## src/rtl/lcd_seq_pkg.sv

```systemverilog
// Shared opcodes, FSM state encoding and byte width
// for the LCD init sequencer and its delay timer.
package lcd_seq_pkg;

  localparam logic [1:0] OP_DATA  = 2'b00;
  localparam logic [1:0] OP_CMD   = 2'b01;
  localparam logic [1:0] OP_DELAY = 2'b10;
  localparam logic [1:0] OP_END   = 2'b11;

  localparam int BITS_PER_BYTE = 8;

  typedef enum logic [2:0] {
    S_IDLE,
    S_FETCH,
    S_DECODE,
    S_LOAD,
    S_SHIFT,
    S_DELAY,
    S_DONE
  } state_e;

  function automatic logic is_write(
    input logic [1:0] op
  );
    return op[1] == 1'b0;
  endfunction

endpackage

```

## src/rtl/lcd_delay_timer.sv

```systemverilog
// Loadable down-counter for delay instructions.
// Ports: clk, reset (sync, high), load_i/load_val_i
// load the count, en_i decrements, expire_o flags 1.
module lcd_delay_timer #(
  parameter int W = 8
) (
  input  logic         clk,
  input  logic         reset,
  input  logic         load_i,
  input  logic [W-1:0] load_val_i,
  input  logic         en_i,
  output logic         expire_o
);

  logic [W-1:0] cnt_q;

  always_ff @(posedge clk) begin
    if (reset) begin
      cnt_q <= '0;
    end else if (load_i) begin
      cnt_q <= load_val_i;
    end else if (en_i && cnt_q != '0) begin
      cnt_q <= cnt_q - 1'b1;
    end
  end

  // Expiring on 1 (not 0) makes a load of N
  // occupy exactly N enabled cycles.
  assign expire_o = (cnt_q == W'(1));

endmodule

```

## src/rtl/lcd_init_sequencer.sv

```systemverilog
// Runs a ROM program of write/delay/end words that
// feed a serial shift register driving an LCD panel.
// Ports: clk, reset, sclkPosEdge, start in; instrAddr
// and instrData form the ROM port; cs, dc, pcEn,
// parallelData drive the shifter; busy/done status.
module lcd_init_sequencer
  import lcd_seq_pkg::*;
#(
  parameter int ADDR_W     = 6,
  parameter int PROG_LEN   = 64,
  parameter int DELAY_UNIT = 1000
) (
  input  logic              clk,
  input  logic              reset,
  input  logic              sclkPosEdge,
  input  logic              start,
  output logic [ADDR_W-1:0] instrAddr,
  input  logic [9:0]        instrData,
  output logic              cs,
  output logic              dc,
  output logic              pcEn,
  output logic [7:0]        parallelData,
  output logic              busy,
  output logic              done
);

  localparam int CNT_W =
    $clog2(255 * DELAY_UNIT + 1);
  localparam logic [ADDR_W-1:0] LAST =
    ADDR_W'(PROG_LEN - 1);
  localparam logic [2:0] BIT_LAST =
    3'(BITS_PER_BYTE - 1);

  state_e            state_q, state_d;
  logic [ADDR_W-1:0] addr_q, addr_d;
  logic              cs_q, cs_d;
  logic              dc_q, dc_d;
  logic [7:0]        pd_q, pd_d;
  logic              done_q, done_d;
  logic [2:0]        bit_q, bit_d;

  logic              tmr_load;
  logic              tmr_exp;
  logic [CNT_W-1:0]  tmr_val;
  logic [1:0]        op;
  logic [7:0]        arg;

  assign op  = instrData[9:8];
  assign arg = instrData[7:0];

  assign tmr_val =
    CNT_W'(arg) * CNT_W'(DELAY_UNIT);

  lcd_delay_timer #(
    .W(CNT_W)
  ) u_timer (
    .clk       (clk),
    .reset     (reset),
    .load_i    (tmr_load),
    .load_val_i(tmr_val),
    .en_i      (state_q == S_DELAY),
    .expire_o  (tmr_exp)
  );

  always_ff @(posedge clk) begin
    if (reset) begin
      state_q <= S_IDLE;
      addr_q  <= '0;
      cs_q    <= 1'b1;
      dc_q    <= 1'b1;
      pd_q    <= '0;
      done_q  <= 1'b0;
      bit_q   <= '0;
    end else begin
      state_q <= state_d;
      addr_q  <= addr_d;
      cs_q    <= cs_d;
      dc_q    <= dc_d;
      pd_q    <= pd_d;
      done_q  <= done_d;
      bit_q   <= bit_d;
    end
  end

  always_comb begin
    state_d  = state_q;
    addr_d   = addr_q;
    cs_d     = cs_q;
    dc_d     = dc_q;
    pd_d     = pd_q;
    bit_d    = bit_q;
    tmr_load = 1'b0;
    done_d   = 1'b0;

    unique case (state_q)
      S_IDLE: begin
        if (start) begin
          addr_d  = '0;
          state_d = S_FETCH;
        end
      end
      S_FETCH: begin
        state_d = S_DECODE;
      end
      S_DECODE: begin
        unique case (1'b1)
          is_write(op): begin
            pd_d    = arg;
            dc_d    = ~op[0];
            cs_d    = 1'b0;
            state_d = S_LOAD;
          end
          (op == OP_DELAY): begin
            cs_d = 1'b1;
            if (arg == 8'd0) begin
              if (addr_q == LAST) begin
                state_d = S_DONE;
              end else begin
                addr_d  = addr_q + 1'b1;
                state_d = S_FETCH;
              end
            end else begin
              tmr_load = 1'b1;
              state_d  = S_DELAY;
            end
          end
          (op == OP_END): begin
            cs_d    = 1'b1;
            state_d = S_DONE;
          end
          default: ;
        endcase
      end
      S_LOAD: begin
        if (sclkPosEdge) begin
          bit_d   = '0;
          state_d = S_SHIFT;
        end
      end
      S_SHIFT: begin
        if (sclkPosEdge) begin
          if (bit_q == BIT_LAST) begin
            bit_d = '0;
            if (addr_q == LAST) begin
              state_d = S_DONE;
            end else begin
              addr_d  = addr_q + 1'b1;
              state_d = S_FETCH;
            end
          end else begin
            bit_d = bit_q + 3'd1;
          end
        end
      end
      S_DELAY: begin
        if (tmr_exp) begin
          if (addr_q == LAST) begin
            state_d = S_DONE;
          end else begin
            addr_d  = addr_q + 1'b1;
            state_d = S_FETCH;
          end
        end
      end
      S_DONE: begin
        if (!start) begin
          state_d = S_IDLE;
        end
      end
      default: state_d = S_IDLE;
    endcase

    // Any route into DONE releases the panel.
    if (state_d == S_DONE) begin
      cs_d = 1'b1;
    end
    done_d = (state_d == S_DONE) &&
             (state_q != S_DONE);
  end

  assign instrAddr    = addr_q;
  assign cs           = cs_q;
  assign dc           = dc_q;
  assign parallelData = pd_q;
  assign done         = done_q;
  assign pcEn  = (state_q == S_LOAD) && sclkPosEdge;
  assign busy  = (state_q != S_IDLE) &&
                 (state_q != S_DONE);

endmodule

```

## config.mk

```make
export PLATFORM = asap7
export DESIGN_NAME = lcd_init_sequencer
export DESIGN_NICKNAME = d
export VERILOG_FILES = /design/src/rtl/lcd_seq_pkg.sv /design/src/rtl/lcd_delay_timer.sv /design/src/rtl/lcd_init_sequencer.sv
export SDC_FILE = /design/constraint.sdc
export NUM_CORES = 1
export LEC_CHECK = 0
export BUFFER_PORTS_ARGS = -buffer_cell BUFx4_ASAP7_75t_R
export CAP_MARGIN = 20
export CORE_MARGIN = 0.5
export CORE_UTILIZATION = 30
export CORNER = TC
export CTS_BUF_LIST = BUFx8_ASAP7_75t_R
export DETAILED_ROUTE_END_ITERATION = 10
export HOLD_SLACK_MARGIN = 12.0
export SLEW_MARGIN = 5
export SYNTH_ARGS = -nofsm -noshare
export SYNTH_HDL_FRONTEND = slang
export SYNTH_HIERARCHICAL = 1
export SYNTH_MINIMUM_KEEP_SIZE = 0
export SYNTH_SLANG_ARGS = --single-unit
export TNS_END_PERCENT = 10
```

## constraint.sdc

```tcl
# times in ps, capacitances in fF
create_clock -name clk -period 755 [get_ports clk]
set_input_delay 75.5 -clock clk [delete_from_list [all_inputs] [get_ports clk]]
set_output_delay 75.5 -clock clk [all_outputs]
set_load 3 [all_outputs]
```

== Word-level counts from Yosys, hierarchy flattened ==
Index checks and enable logic that the tools add are counted.

* Div/mod/pow operators: 0
* Equality and inequality tests: 20
* $mul: 1
* $add $sub $neg: 3
* $lt $le $gt $ge: 0
* Bitwise operators: 2
* Shift operators: 0
* Multiplexer cells: 28
* Reduce and logical (&&, ||, !) cells: 19

{| class="wikitable"
|+ Operators by type and width
! cell !! number
|-
| $mux 6 || 7
|-
| $mux 18 || 2
|-
| $mux 3 || 11
|-
| $pmux 6 s4 || 1
|-
| $pmux 3 s7 || 1
|-
| $eq 18x1->1 const B || 1
|-
| $reduce_bool 18->1 || 1
|-
| $sub 18x1->18 const B || 1
|-
| $eq 3x3->1 const B || 5
|-
| $mul 8x7->15 const B || 1
|-
| $ne 2x2->1 const B || 7
|-
| $pmux 3 s3 || 1
|-
| $logic_not 8->1 || 1
|-
| $reduce_and 7->1 || 1
|-
| $add 6x1->6 const B || 1
|-
| $eq 3x2->1 const B || 2
|-
| $eq 6x6->1 const B || 1
|-
| $pmux 3 s2 || 1
|-
| $reduce_bool 2->1 || 3
|-
| $reduce_or 2->1 || 3
|-
| $eq 2x2->1 const B || 2
|-
| $logic_and 1x1->1 || 4
|-
| $reduce_and 2->1 || 2
|-
| $reduce_bool 4->1 || 1
|-
| 9 further kinds || 12
|}

* Word-level logic and storage cells: 82
* Flip-flop bits (word level): 41
* Memories: 0
* Latch bits: 0
* ROM bits: 0
* Memory bits (writable): 0
* Bits of input ports: 14
* Output and inout port bits: 19

== Longest topological paths before layout ==
Gate-level depths: netlist (run 1).

* Word-level depth: 7
* Gate-level depth with buffers: 17
* Gate-level depth less buffers: 16

== By module ==
The synthesis (run 1) kept the hierarchy.

{| class="wikitable"
|+ Modules (own cells, without submodules)
! module !! area an instance (um^2) !! seq. area each (um^2) !! instances !! cells each
|-
| lcd_init_sequencer || 38.141 || 6.707 || 1 || 336
|-
| lcd_delay_timer || 18.283 || 5.249 || 1 || 152
|}

== Worst setup path before layout (run 1) ==
No wires, ideal clock.

* Path type: input to register
* Start: input port instrData[2]
* End: register u_timer.cnt_q[13]
* Data arrival time: 636.8 ps
* Cell stages on the path: 15
* Library setup time: 20.3 ps
* Setup slack: 98.0 ps
* Required time: 734.7 ps
* Path buffers: 2
* Cell sequence: BUFx6f > BUFx2 > MAJx2 > FAx1 > FAx1 > INVx1 > FAx1 > FAx1 > INVx1 > OA21x2 > AO21x1 > XNOR2x2 > NAND2x1 > OA211x2 > NOR2x1

* Elaborated cells on any way between the ends: 7
* Classes of those cells: 1 x mul; 4 x mux; 2 x reduce/logical

{| class="wikitable"
|+ RTL lines
! element !! RTL line !! text
|-
| start, declared || lcd_init_sequencer.sv:18 || <nowiki>input logic [9:0] instrData,</nowiki>
|-
| $mul 8x7->15 || lcd_init_sequencer.sv:52 || <nowiki>CNT_W'(arg) * CNT_W'(DELAY_UNIT);</nowiki>
|-
| named net tmr_val[13] || lcd_init_sequencer.sv:44 || <nowiki>logic [CNT_W-1:0] tmr_val;</nowiki>
|-
| $mux 18 || lcd_delay_timer.sv:20 || <nowiki>end else if (load_i) begin</nowiki>
|-
| end signal, assigned || lcd_delay_timer.sv:21 || <nowiki>cnt_q <= load_val_i;</nowiki>
|-
| end signal, assigned || lcd_delay_timer.sv:23 || <nowiki>cnt_q <= cnt_q - 1'b1;</nowiki>
|-
| end, declared || lcd_delay_timer.sv:15 || <nowiki>logic [W-1:0] cnt_q;</nowiki>
|}

The timed path passes the listed nets, and every way through them passes these cells.
A chain may end at the register's enable or synchronous reset.

== Worst setup path in the final report (run 1) ==
Same ends and word-level chain as after synthesis.

==> qor.csv, run 1 <==
metric;value;unit
cts_buffers;5;
hp-class;in -> reg;
grt_pass1_wl;1750;microns
grt_max_degree;21;
vdd_ir_drop_max;1.553;mV
cts-root-buf;BUFx8;
fmax;1512;MHz
crit_top_cell;FAx1;
seq_area_frac_synth;21.19;%
dieArea;216.5;sq um
start_util;30.59;%
cts_resized;0;
die_height;14.71;microns
rsz0062_at_grt;false;
max_cap_violations;0;
startpoint;instrData[2];
track_usage;6.099;%
synthCells;488;
critPathCapture;u_timer/cnt_q[13];
critPathKind;in -> reg;
setup_tns;0;ps
ys_ff_latch;41;
gp_congestion;0.5800;
max_slew.worst_pin.slew;187.8;ps
period_share;87.57;%
cts_hold_buf;0;
antenna_left;0;
yosys_warnings;33;
start_kind;input pin;
finalHoldViolCount;0;
worstSetupEndpointType;flip-flop;
vias;4129;
path_cells;BUFx4 -> FAx1 -> INVx1 -> FAx1 -> FAx1 -> INVx1 -> FAx1 -> FAx1 -> INVx1 -> OA21x2 -> AO21x1 -> XNOR2x2 -> NAND2x1 -> OA211x2 -> NOR2x1;
cts_htree_levels;2;
nets;539;
drtPass1Iterations;4;
clock-sinks;41;
status;completed;
nFillCells;856;
area_growth;9.896;%
holdWs;57.13;ps
numPortBuffers;32;
syn_avg_cell_area;0.1156;sq um
clk_pin_slew;18;ps
first_global_vias;3825;
drive_gt1_share;34.91;%
maxSlewViolCount;0;
synth_cell_type_count;39;
clock_latency;49;ps
grt_overflow;0;
cpMaxStageDelayCell;FAx1;
route.detailed.drc;0;
power;322.6;uW
r2r_setup_slack;224;ps
power.leakage;0.05528;uW
cts_setup_buffers;0;
core-area;184.4;sq um
ioPinCount;33;
r2r-end;u_timer/cnt_q[4];
finalClockSkew;2.360;ps
cts_max_path_buffers;2;
worstReg2RegStart;state_q[1];
setup_violations;0;
critPathArrivalTime;697;ps
min_period;661.2;ps
max_stage_delay;141;ps
required;791;ps
path_max_fanout;20;
syn-cell-area;56.43;sq um
drt_wl_total;1076;microns
worstHoldStart;reset;
dp_hpwl;837.5;microns
insertedDiodeCount;0;
cts_tree;done;
relSlewSlack;41.31;%
wire_per_inst;1.773;microns
row_count;50;
drt_first_iter_violations;136;
pwr_density_cell;5203;nW/um^2
die-width;14.71;microns
rr_worst_depth;8;
avgViaCountPerCell;6.802;
metrics by stage:
stage,instances,worst slack (ps),cell area [sq um],utilization (%)
6_report,607,93.84,62.01,33.62
5_1_grt,607,62.27,62.01,33.62
4_1_cts,607,91.51,62.01,33.62
3_5_place_dp,599,34.88,60.68,32.90
3_3_place_gp,599,50.18,60.68,32.90
2_1_floorplan,490,97.97,56.51,-
cells in the final DEF (no fill, tap or decap), drive strengths merged, types with 3 or more instances in the layout:
cell type and instances:
OA211 23, OR2 9, AO221 11, AND2 26, FA 19, MAJ 9, OAI21 5, AND4 16
NOR2 18, XNOR2 22, BUF 37, AND5 3, NAND2 27, OR3 18, OR4 4, AO21 30
AND3 34, AOI21 10, TIELO 3, OA21 24, INV 83, DFFHQN 41, XOR2 15, AO32 7
sequential cells by signal, indices dropped and copies added, names as in the netlist:
signal / count
state_q: 3
u_timer/cnt_q: 18
done: 1
bit_q: 3
dc: 1
instrAddr: 6
cs: 1
parallelData: 8
cell usage after synthesis:
cell	count	share of area [%]
NOR2x1	18	2.8
BUFx6f	3	0.78
FAx1	19	6.9
NAND3x1	2	0.57
AO32x1	7	1.4
BUFx2	16	2.1
AOI211x1	1	0.31
AOI22x1	1	0.26
XOR2x2	15	4.3
AND4x2	5	1.0
XNOR2x2	22	6.3
AO221x1	10	2.6
OR3x1	18	2.8
OR5x1	1	0.21
MAJx2	9	2.1
OA21x2	24	4.3
NAND2x1	27	4.2
INVx1	81	6.3
NOR3x1	1	0.28
AND3x1	34	5.3
AND2x2	26	4.0
AND4x1	11	2.0
AO22x1	2	0.47
OA22x2	1	0.26
TIELOx1	1	0.078
BUFx5	2	0.41
AO21x1	30	4.7
OR2x2	9	1.4
AO221x2	1	0.28
OA211x2	23	4.8
DFFHQNx1	41	21
OAI21x1	5	1.0
AND5x1	3	0.62
OAI22x1	1	0.26
AOI21x1	10	2.1
OA31x2	1	0.39
BUFx3	2	0.31
OR4x1	4	0.72
OA221x2	1	0.41
power by group:
part | internal, uW | total [uW] | switching [uW]
logic | 104 | 198 | 94.0
clock network | 24.5 | 49.1 | 24.6
registers | 71.0 | 75.2 | 4.21
total | 200 | 323 | 123
kinds of logic (layout without fill, tap and decap cells):
group | after synthesis | count (layout) | share of synthesized area, %
buffers and inverters | 104 | 121 | 9.845
AOI/OAI and AO/OA | 118 | 118 | 23.51
and+or+nand+nor | 159 | 159 | 25.89
DFF | 41 | 41 | 21.19
other | 1 | 3 | 0.07752
xor gates and xnor gates | 37 | 37 | 10.52
adders and majority gates | 28 | 28 | 8.966
cell type report:
type	count	area [sq um]	share of cell area [%]
Tap cell	100	2.916	4.703
Clock buffer	5	0.8748	1.411
Tie cell	3	0.1312	0.2116
Clock inverter	3	0.4520	0.7289
Inverter	81	3.543	5.714
Multi-Input combinational cell	342	38.87	62.69
Sequential cell	41	11.96	19.28
Timing Repair Buffer	32	3.266	5.267
critical path: cells and delay by family:
family          cells  cell delay [ps]
compound gates      3               88
simple gates        2               18
fa+ha+maj           5              388
buf+inv             4               93
xor+xnor            1               31
per-layer routing:
layer | up-vias | track usage, % | wire (microns)
M7 | - | 0 | 0
M5 | 0 | 1.272 | 17
M2 | 2257 | 14.80 | 452
M6 | 0 | 0 | 0
M4 | 24 | 0.7423 | 64
M3 | 193 | 12.62 | 541
M1 | 1655 | - | -
worst min path at each step:
stage               endpoint  slack, ps  cells past startpoint
floorplan                 dc         63                      2
global placement          dc         65                      2
detailed placement        dc         65                      2
CTS                 bit_q[0]         56                      2
global route        bit_q[0]         58                      2
finish              bit_q[0]         57                      2
No activity file was read; power rests on OpenSTA's default activity.
==> inputs of run 2 (changes only) <==
--- a/config.mk
+++ b/config.mk
@@ -5,6 +5,7 @@
 export SDC_FILE = /design/constraint.sdc
 export NUM_CORES = 1
 export LEC_CHECK = 0
+export ABC_CLOCK_PERIOD_IN_PS = 564
 export BUFFER_PORTS_ARGS = -buffer_cell BUFx4_ASAP7_75t_R
 export CAP_MARGIN = 20
 export CORE_MARGIN = 0.5
@@ -12,6 +13,7 @@
 export CORNER = TC
 export CTS_BUF_LIST = BUFx8_ASAP7_75t_R
 export DETAILED_ROUTE_END_ITERATION = 10
+export GPL_ROUTABILITY_DRIVEN = 0
 export HOLD_SLACK_MARGIN = 12.0
 export SLEW_MARGIN = 5
 export SYNTH_ARGS = -nofsm -noshare
==> constraint.sdc (replaced) <==
# times in ps, capacitances in fF
create_clock -name clk -period 564 [get_ports clk]
set_input_delay 56.4 -clock clk [delete_from_list [all_inputs] [get_ports clk]]
set_output_delay 56.4 -clock clk [all_outputs]
set_load 3 [all_outputs]
==> qor.csv, run 2 (synthesis results as in run 1) <==
metric;value;unit;change
hp-class;in -> reg;;unchanged
dieArea;216.5;sq um;unchanged
drt_wl_total;1117;microns;was 1076 microns
insertedDiodeCount;0;;unchanged
core-area;184.4;sq um;unchanged
cts-root-buf;BUFx8;;unchanged
final_cell_area;65.60;sq um;was 62.01 sq um
dp_slack;-56.36;ps;was 34.88 ps
fmax;1843;MHz;
rr_worst_depth;7;;was 8
cts_buffers;5;;unchanged
maxSlewViolCount;0;;unchanged
setup_violations;0;;unchanged
required;600;ps;was 791 ps
antenna_left;0;;unchanged
path_max_fanout;5;;was 20
finalWorstSetupSlack;21.40;ps;was 93.84 ps
grt_overflow;0;;unchanged
hold_path_depth;2;;unchanged
r2r_setup_slack;174;ps;was 224 ps
clock_latency;49;ps;about the same
drive_gt1_share;39.60;%;was 34.91%
area_growth;16.25;%;was 9.896%
ioPinCount;33;;unchanged
clock-sinks;41;;unchanged
drtPass1Iterations;4;;unchanged
r2r-end;u_timer/cnt_q[10];;was u_timer/cnt_q[4]
finalHoldViolCount;0;;unchanged
critPathCapture;u_timer/cnt_q[16];;was u_timer/cnt_q[13]
period_share;96.21;%;
grt_max_degree;18;;was 21
max_slew.worst_pin.slew;122.9;ps;was 187.8 ps
vdd_ir_drop_max;1.829;mV;was 1.553 mV
finalClockSkew;2.431;ps;was 2.360 ps
place_area;64.33;sq um;was 60.68 sq um
start_kind;input pin;;unchanged
track_usage;6.465;%;was 6.099%
row_count;50;;unchanged
die_height;14.71;microns;unchanged
largest_reg_flops;18;;unchanged
first_global_vias;4078;;was 3825
critPathArrivalTime;578;ps;was 697 ps
layout_commonest_cell;INVx1;;unchanged
die-width;14.71;microns;unchanged
startpoint;instrData[1];;was instrData[2]
drt_first_iter_violations;147;;was 136
cts_max_path_buffers;2;;unchanged
worstReg2RegStart;state_q[1];;unchanged
vias;4342;;was 4129
avgViaCountPerCell;6.701;;was 6.802
layout_common_cells;82 x INVx1, 41 x DFFHQNx1, 37 x BUFx3, 34 x AND3x1, 32 x BUFx4;;was 81 x INVx1, 41 x DFFHQNx1, 34 x AND3x1, 32 x BUFx4, 30 x AO21x1
power.leakage;0.06036;uW;was 0.05528 uW
largest_register;u_timer/cnt_q;;unchanged
max_cap_violations;0;;unchanged
holdWs;36.67;ps;was 57.13 ps
rsz0062_at_grt;false;;unchanged
worstSetupEndpointType;flip-flop;;unchanged
numPortBuffers;32;;unchanged
wire_per_inst;1.724;microns;was 1.773 microns
relSlewSlack;61.61;%;was 41.31%
nets;580;;was 539
pwr_density_cell;7252;nW/um^2;was 5203 nW/um^2
grt_pass1_wl;1845;microns;was 1750 microns
setup_tns;0;ps;unchanged
cts_hold_buf;0;;unchanged
dp_hpwl;892.8;microns;was 837.5 microns
route.detailed.drc;0;;unchanged
min_period;542.6;ps;
status;completed;;unchanged
clk_pin_slew;18;ps;about the same
cts_resized;0;;unchanged
cts_tree;done;;unchanged
critPathKind;in -> reg;;unchanged
cts_htree_levels;2;;unchanged
start_util;30.59;%;unchanged
[run 2: per-stage QoR]
step                      utilization, %  std cells  total power [uW]
final                              35.57        648             475.7
after global routing               35.57        648             494.2
after CTS                          35.47        646             474.9
after detailed placement           34.88        638             412.6
after global placement             34.88        638             410.5
after floorplan                        -        490             345.5
[run 2: metal layers]
| metal | routed length, microns | global-route usage, % | vias up |
|---|---|---|---|
| M5 | 20 | 1.291 | 0 |
| M6 | 0 | 0 | 0 |
| M3 | 578 | 13.53 | 179 |
| M1 | - | - | 1737 |
| M4 | 62 | 0.9093 | 26 |
| M7 | 0 | 0 | - |
| M2 | 455 | 15.43 | 2400 |
[run 2: what timing repair did]
item,CTS,global route
pin swaps,1,3
setup buffers,0,2
setup endpoints to repair,1,4
[run 2: layout make-up]
type	count	area, sq um
Clock buffer	5	0.8748
Clock inverter	3	0.2187
Timing Repair Buffer	73	7.086
Multi-Input combinational cell	342	38.87
Tap cell	100	2.916
Sequential cell	41	11.96
Tie cell	3	0.1312
Inverter	81	3.543
Fill cell	887	118.8
[run 2: worst max-delay path: stages]
cell and delay, ps:
BUFx4 24, FAx1 42, INVx1 20, FAx1 59
FAx1 66, INVx1 22, FAx1 80, BUFx3 33
XNOR2x2 34, AND2x2 19, AO32x1 31, AO32x1 32
XOR2x2 34, OA211x2 25
[run 2: power by group]
| group | leakage, uW | internal [uW] | switching (uW) | total, uW |
|---|---|---|---|---|
| Sequential | 0.00900 | 95.1 | 5.64 | 101 |
| Clock | 0.00142 | 32.4 | 31.8 | 64.2 |
| Combinational | 0.0499 | 176 | 134 | 311 |
| Total | 0.0604 | 304 | 172 | 476 |
[run 2: worst min path at each step]
stage | start | to | slack [ps]
after detailed placement | dc | dc | 65
final | reset | bit_q[0] | 37
after global routing | reset | bit_q[0] | 38
after CTS | reset | bit_q[0] | 37
after floorplan | reset | bit_q[0] | 51
after global placement | dc | dc | 65
==> inputs of run 3 (changes only) <==
--- a/config.mk
+++ b/config.mk
@@ -9,12 +9,13 @@
 export BUFFER_PORTS_ARGS = -buffer_cell BUFx4_ASAP7_75t_R
 export CAP_MARGIN = 20
 export CORE_MARGIN = 0.5
-export CORE_UTILIZATION = 30
+export CORE_UTILIZATION = 56
 export CORNER = TC
 export CTS_BUF_LIST = BUFx8_ASAP7_75t_R
 export DETAILED_ROUTE_END_ITERATION = 10
 export GPL_ROUTABILITY_DRIVEN = 0
 export HOLD_SLACK_MARGIN = 12.0
+export PLACE_DENSITY = 0.8
 export SLEW_MARGIN = 5
 export SYNTH_ARGS = -nofsm -noshare
 export SYNTH_HDL_FRONTEND = slang
==> qor.csv, run 3 (synthesis results as in run 1) <==
metric;value;unit;change
status;completed;;unchanged
finalNonFillerCells;615;;was 648
place_area;62.99;sq um;was 64.33 sq um
pwr_density_cell;7280;nW/um^2;was 7252 nW/um^2
ioPinCount;33;;unchanged
vias;4403;;was 4342
core-area;99.80;sq um;was 184.4 sq um
max_cap_violations;0;;unchanged
grt_overflow;0;;unchanged
row_count;37;;was 50
hp-class;in -> reg;;unchanged
topRoutingLayerUsed;M5;;unchanged
drive_gt1_share;39.00;%;was 39.60%
period_share;95.27;%;was 96.21%
setup_violations;0;;unchanged
finalClockSkew;2.915;ps;was 2.431 ps
final_cell_area;64.30;sq um;was 65.60 sq um
min_period;537.3;ps;was 542.6 ps
layout_commonest_cell;INVx1;;unchanged
layout_common_cells;81 x INVx1, 41 x DFFHQNx1, 34 x AND3x1, 32 x BUFx4, 32 x BUFx3;;was 82 x INVx1, 41 x DFFHQNx1, 37 x BUFx3, 34 x AND3x1, 32 x BUFx4
relSlewSlack;61.89;%;was 61.61%
grt_max_degree;19;;was 18
path_max_fanout;5;;unchanged
cts_htree_levels;2;;unchanged
cts_buffers;5;;unchanged
wl_m2;388;microns;was 455 microns
wl_m3;558;microns;was 578 microns
start_util;56.54;%;was 30.59%
first_global_vias;4109;;was 4078
place_inst;606;;was 638
critPathKind;in -> reg;;unchanged
dp_hpwl;824.9;microns;was 892.8 microns
power.leakage;0.05962;uW;was 0.06036 uW
fin_util;64.43;%;was 35.57%
cts_max_path_buffers;2;;unchanged
dieArea;121.8;sq um;was 216.5 sq um
cts-root-buf;BUFx8;;unchanged
holdWs;37.22;ps;was 36.67 ps
finalHoldViolCount;0;;unchanged
track_usage;10.55;%;was 6.465%
nets;574;;was 580
critPathArrivalTime;572;ps;was 578 ps
dp_slack;-57.30;ps;was -56.36 ps
start_kind;input pin;;unchanged
insertedDiodeCount;0;;unchanged
grt_pass1_wl;1764;microns;was 1845 microns
numPortBuffers;32;;unchanged
maxSlewViolCount;0;;unchanged
wire_per_inst;1.693;microns;was 1.724 microns
area_growth;13.95;%;was 16.25%
rsz0062_at_grt;false;;unchanged
clock_latency;48;ps;was 49 ps
vdd_ir_drop_max;3.172;mV;was 1.829 mV
finalWorstSetupSlack;26.69;ps;was 21.40 ps
avgViaCountPerCell;7.159;;was 6.701
m4_length;79;microns;was 62 microns
worstSetupEndpointType;flip-flop;;unchanged
route.detailed.drc;0;;unchanged
clock-sinks;41;;unchanged
clk_pin_slew;17;ps;was 18 ps
largest_register;u_timer/cnt_q;;unchanged
required;599;ps;was 600 ps
largest_reg_flops;18;;unchanged
antenna_left;0;;unchanged
drt_wl_total;1041;microns;was 1117 microns
cts_tree;done;;unchanged
drtPass1Iterations;4;;unchanged
max_slew.worst_pin.slew;122.0;ps;was 122.9 ps
fmax;1861;MHz;was 1843 MHz
die-width;11.04;microns;was 14.71 microns
drt_first_iter_violations;121;;was 147
die_height;11.04;microns;was 14.71 microns
==> run 3: power by group <==
group          switching (uW)  leakage, uW  total, uW  internal, uW
combinational             133       0.0491        301           169
clock                    28.8      0.00153       65.8          37.0
sequential               5.69      0.00900        101          95.2
==> run 3: critical path: stages <==
cell,delay (ps)
BUFx4,25
FAx1,40
INVx1,20
FAx1,61
FAx1,74
INVx1,22
FAx1,67
BUFx3,29
XNOR2x2,35
AND2x2,18
AO32x1,32
AO32x1,32
XOR2x2,34
OA211x2,25
==> run 3: area by class of cell <==
type                            instances  area (sq um)
Multi-Input combinational cell        342         38.87
Fill cell                             541         35.50
Sequential cell                        41         11.96
Timing Repair Buffer                   67         6.503
Inverter                               81         3.543
Tap cell                               74         2.158
Clock buffer                            6         1.050
Tie cell                                3        0.1312
Clock inverter                          1       0.08748
==> run 3: repair_timing <==
action,4_1_cts,5_1_grt
hold buffers,0,0
gates resized for setup,0,0
setup endpoints to repair,1,3
pin swaps,1,4
setup buffers,0,2
==> run 3: through the flow <==
stage          power, uW  TNS, ps
2_1_floorplan      345.5   -148.5
3_3_place_gp       398.5   -149.0
3_5_place_dp       402.0   -249.7
4_1_cts            465.9        0
5_1_grt            483.7        0
6_report           468.1        0
==> run 3: worst paths after layout <==
path	startpoint	endpoint	slack, ps	cells after the start
worst max-delay path	instrData[2]	u_timer/cnt_q[16]	27	14
worst max register to register	u_timer/cnt_q[10]	instrAddr[5]	183	8
worst min register to register	dc	dc	66	2
worst min-delay path	reset	bit_q[0]	37	2
==> run 3: metal layers <==
layer | up-vias | track usage [%]
M1 | 1726 | -
M2 | 2418 | 25.08
M3 | 235 | 22.79
M4 | 24 | 1.350
M5 | 0 | 1.566
M6 | 0 | 0
M7 | - | 0
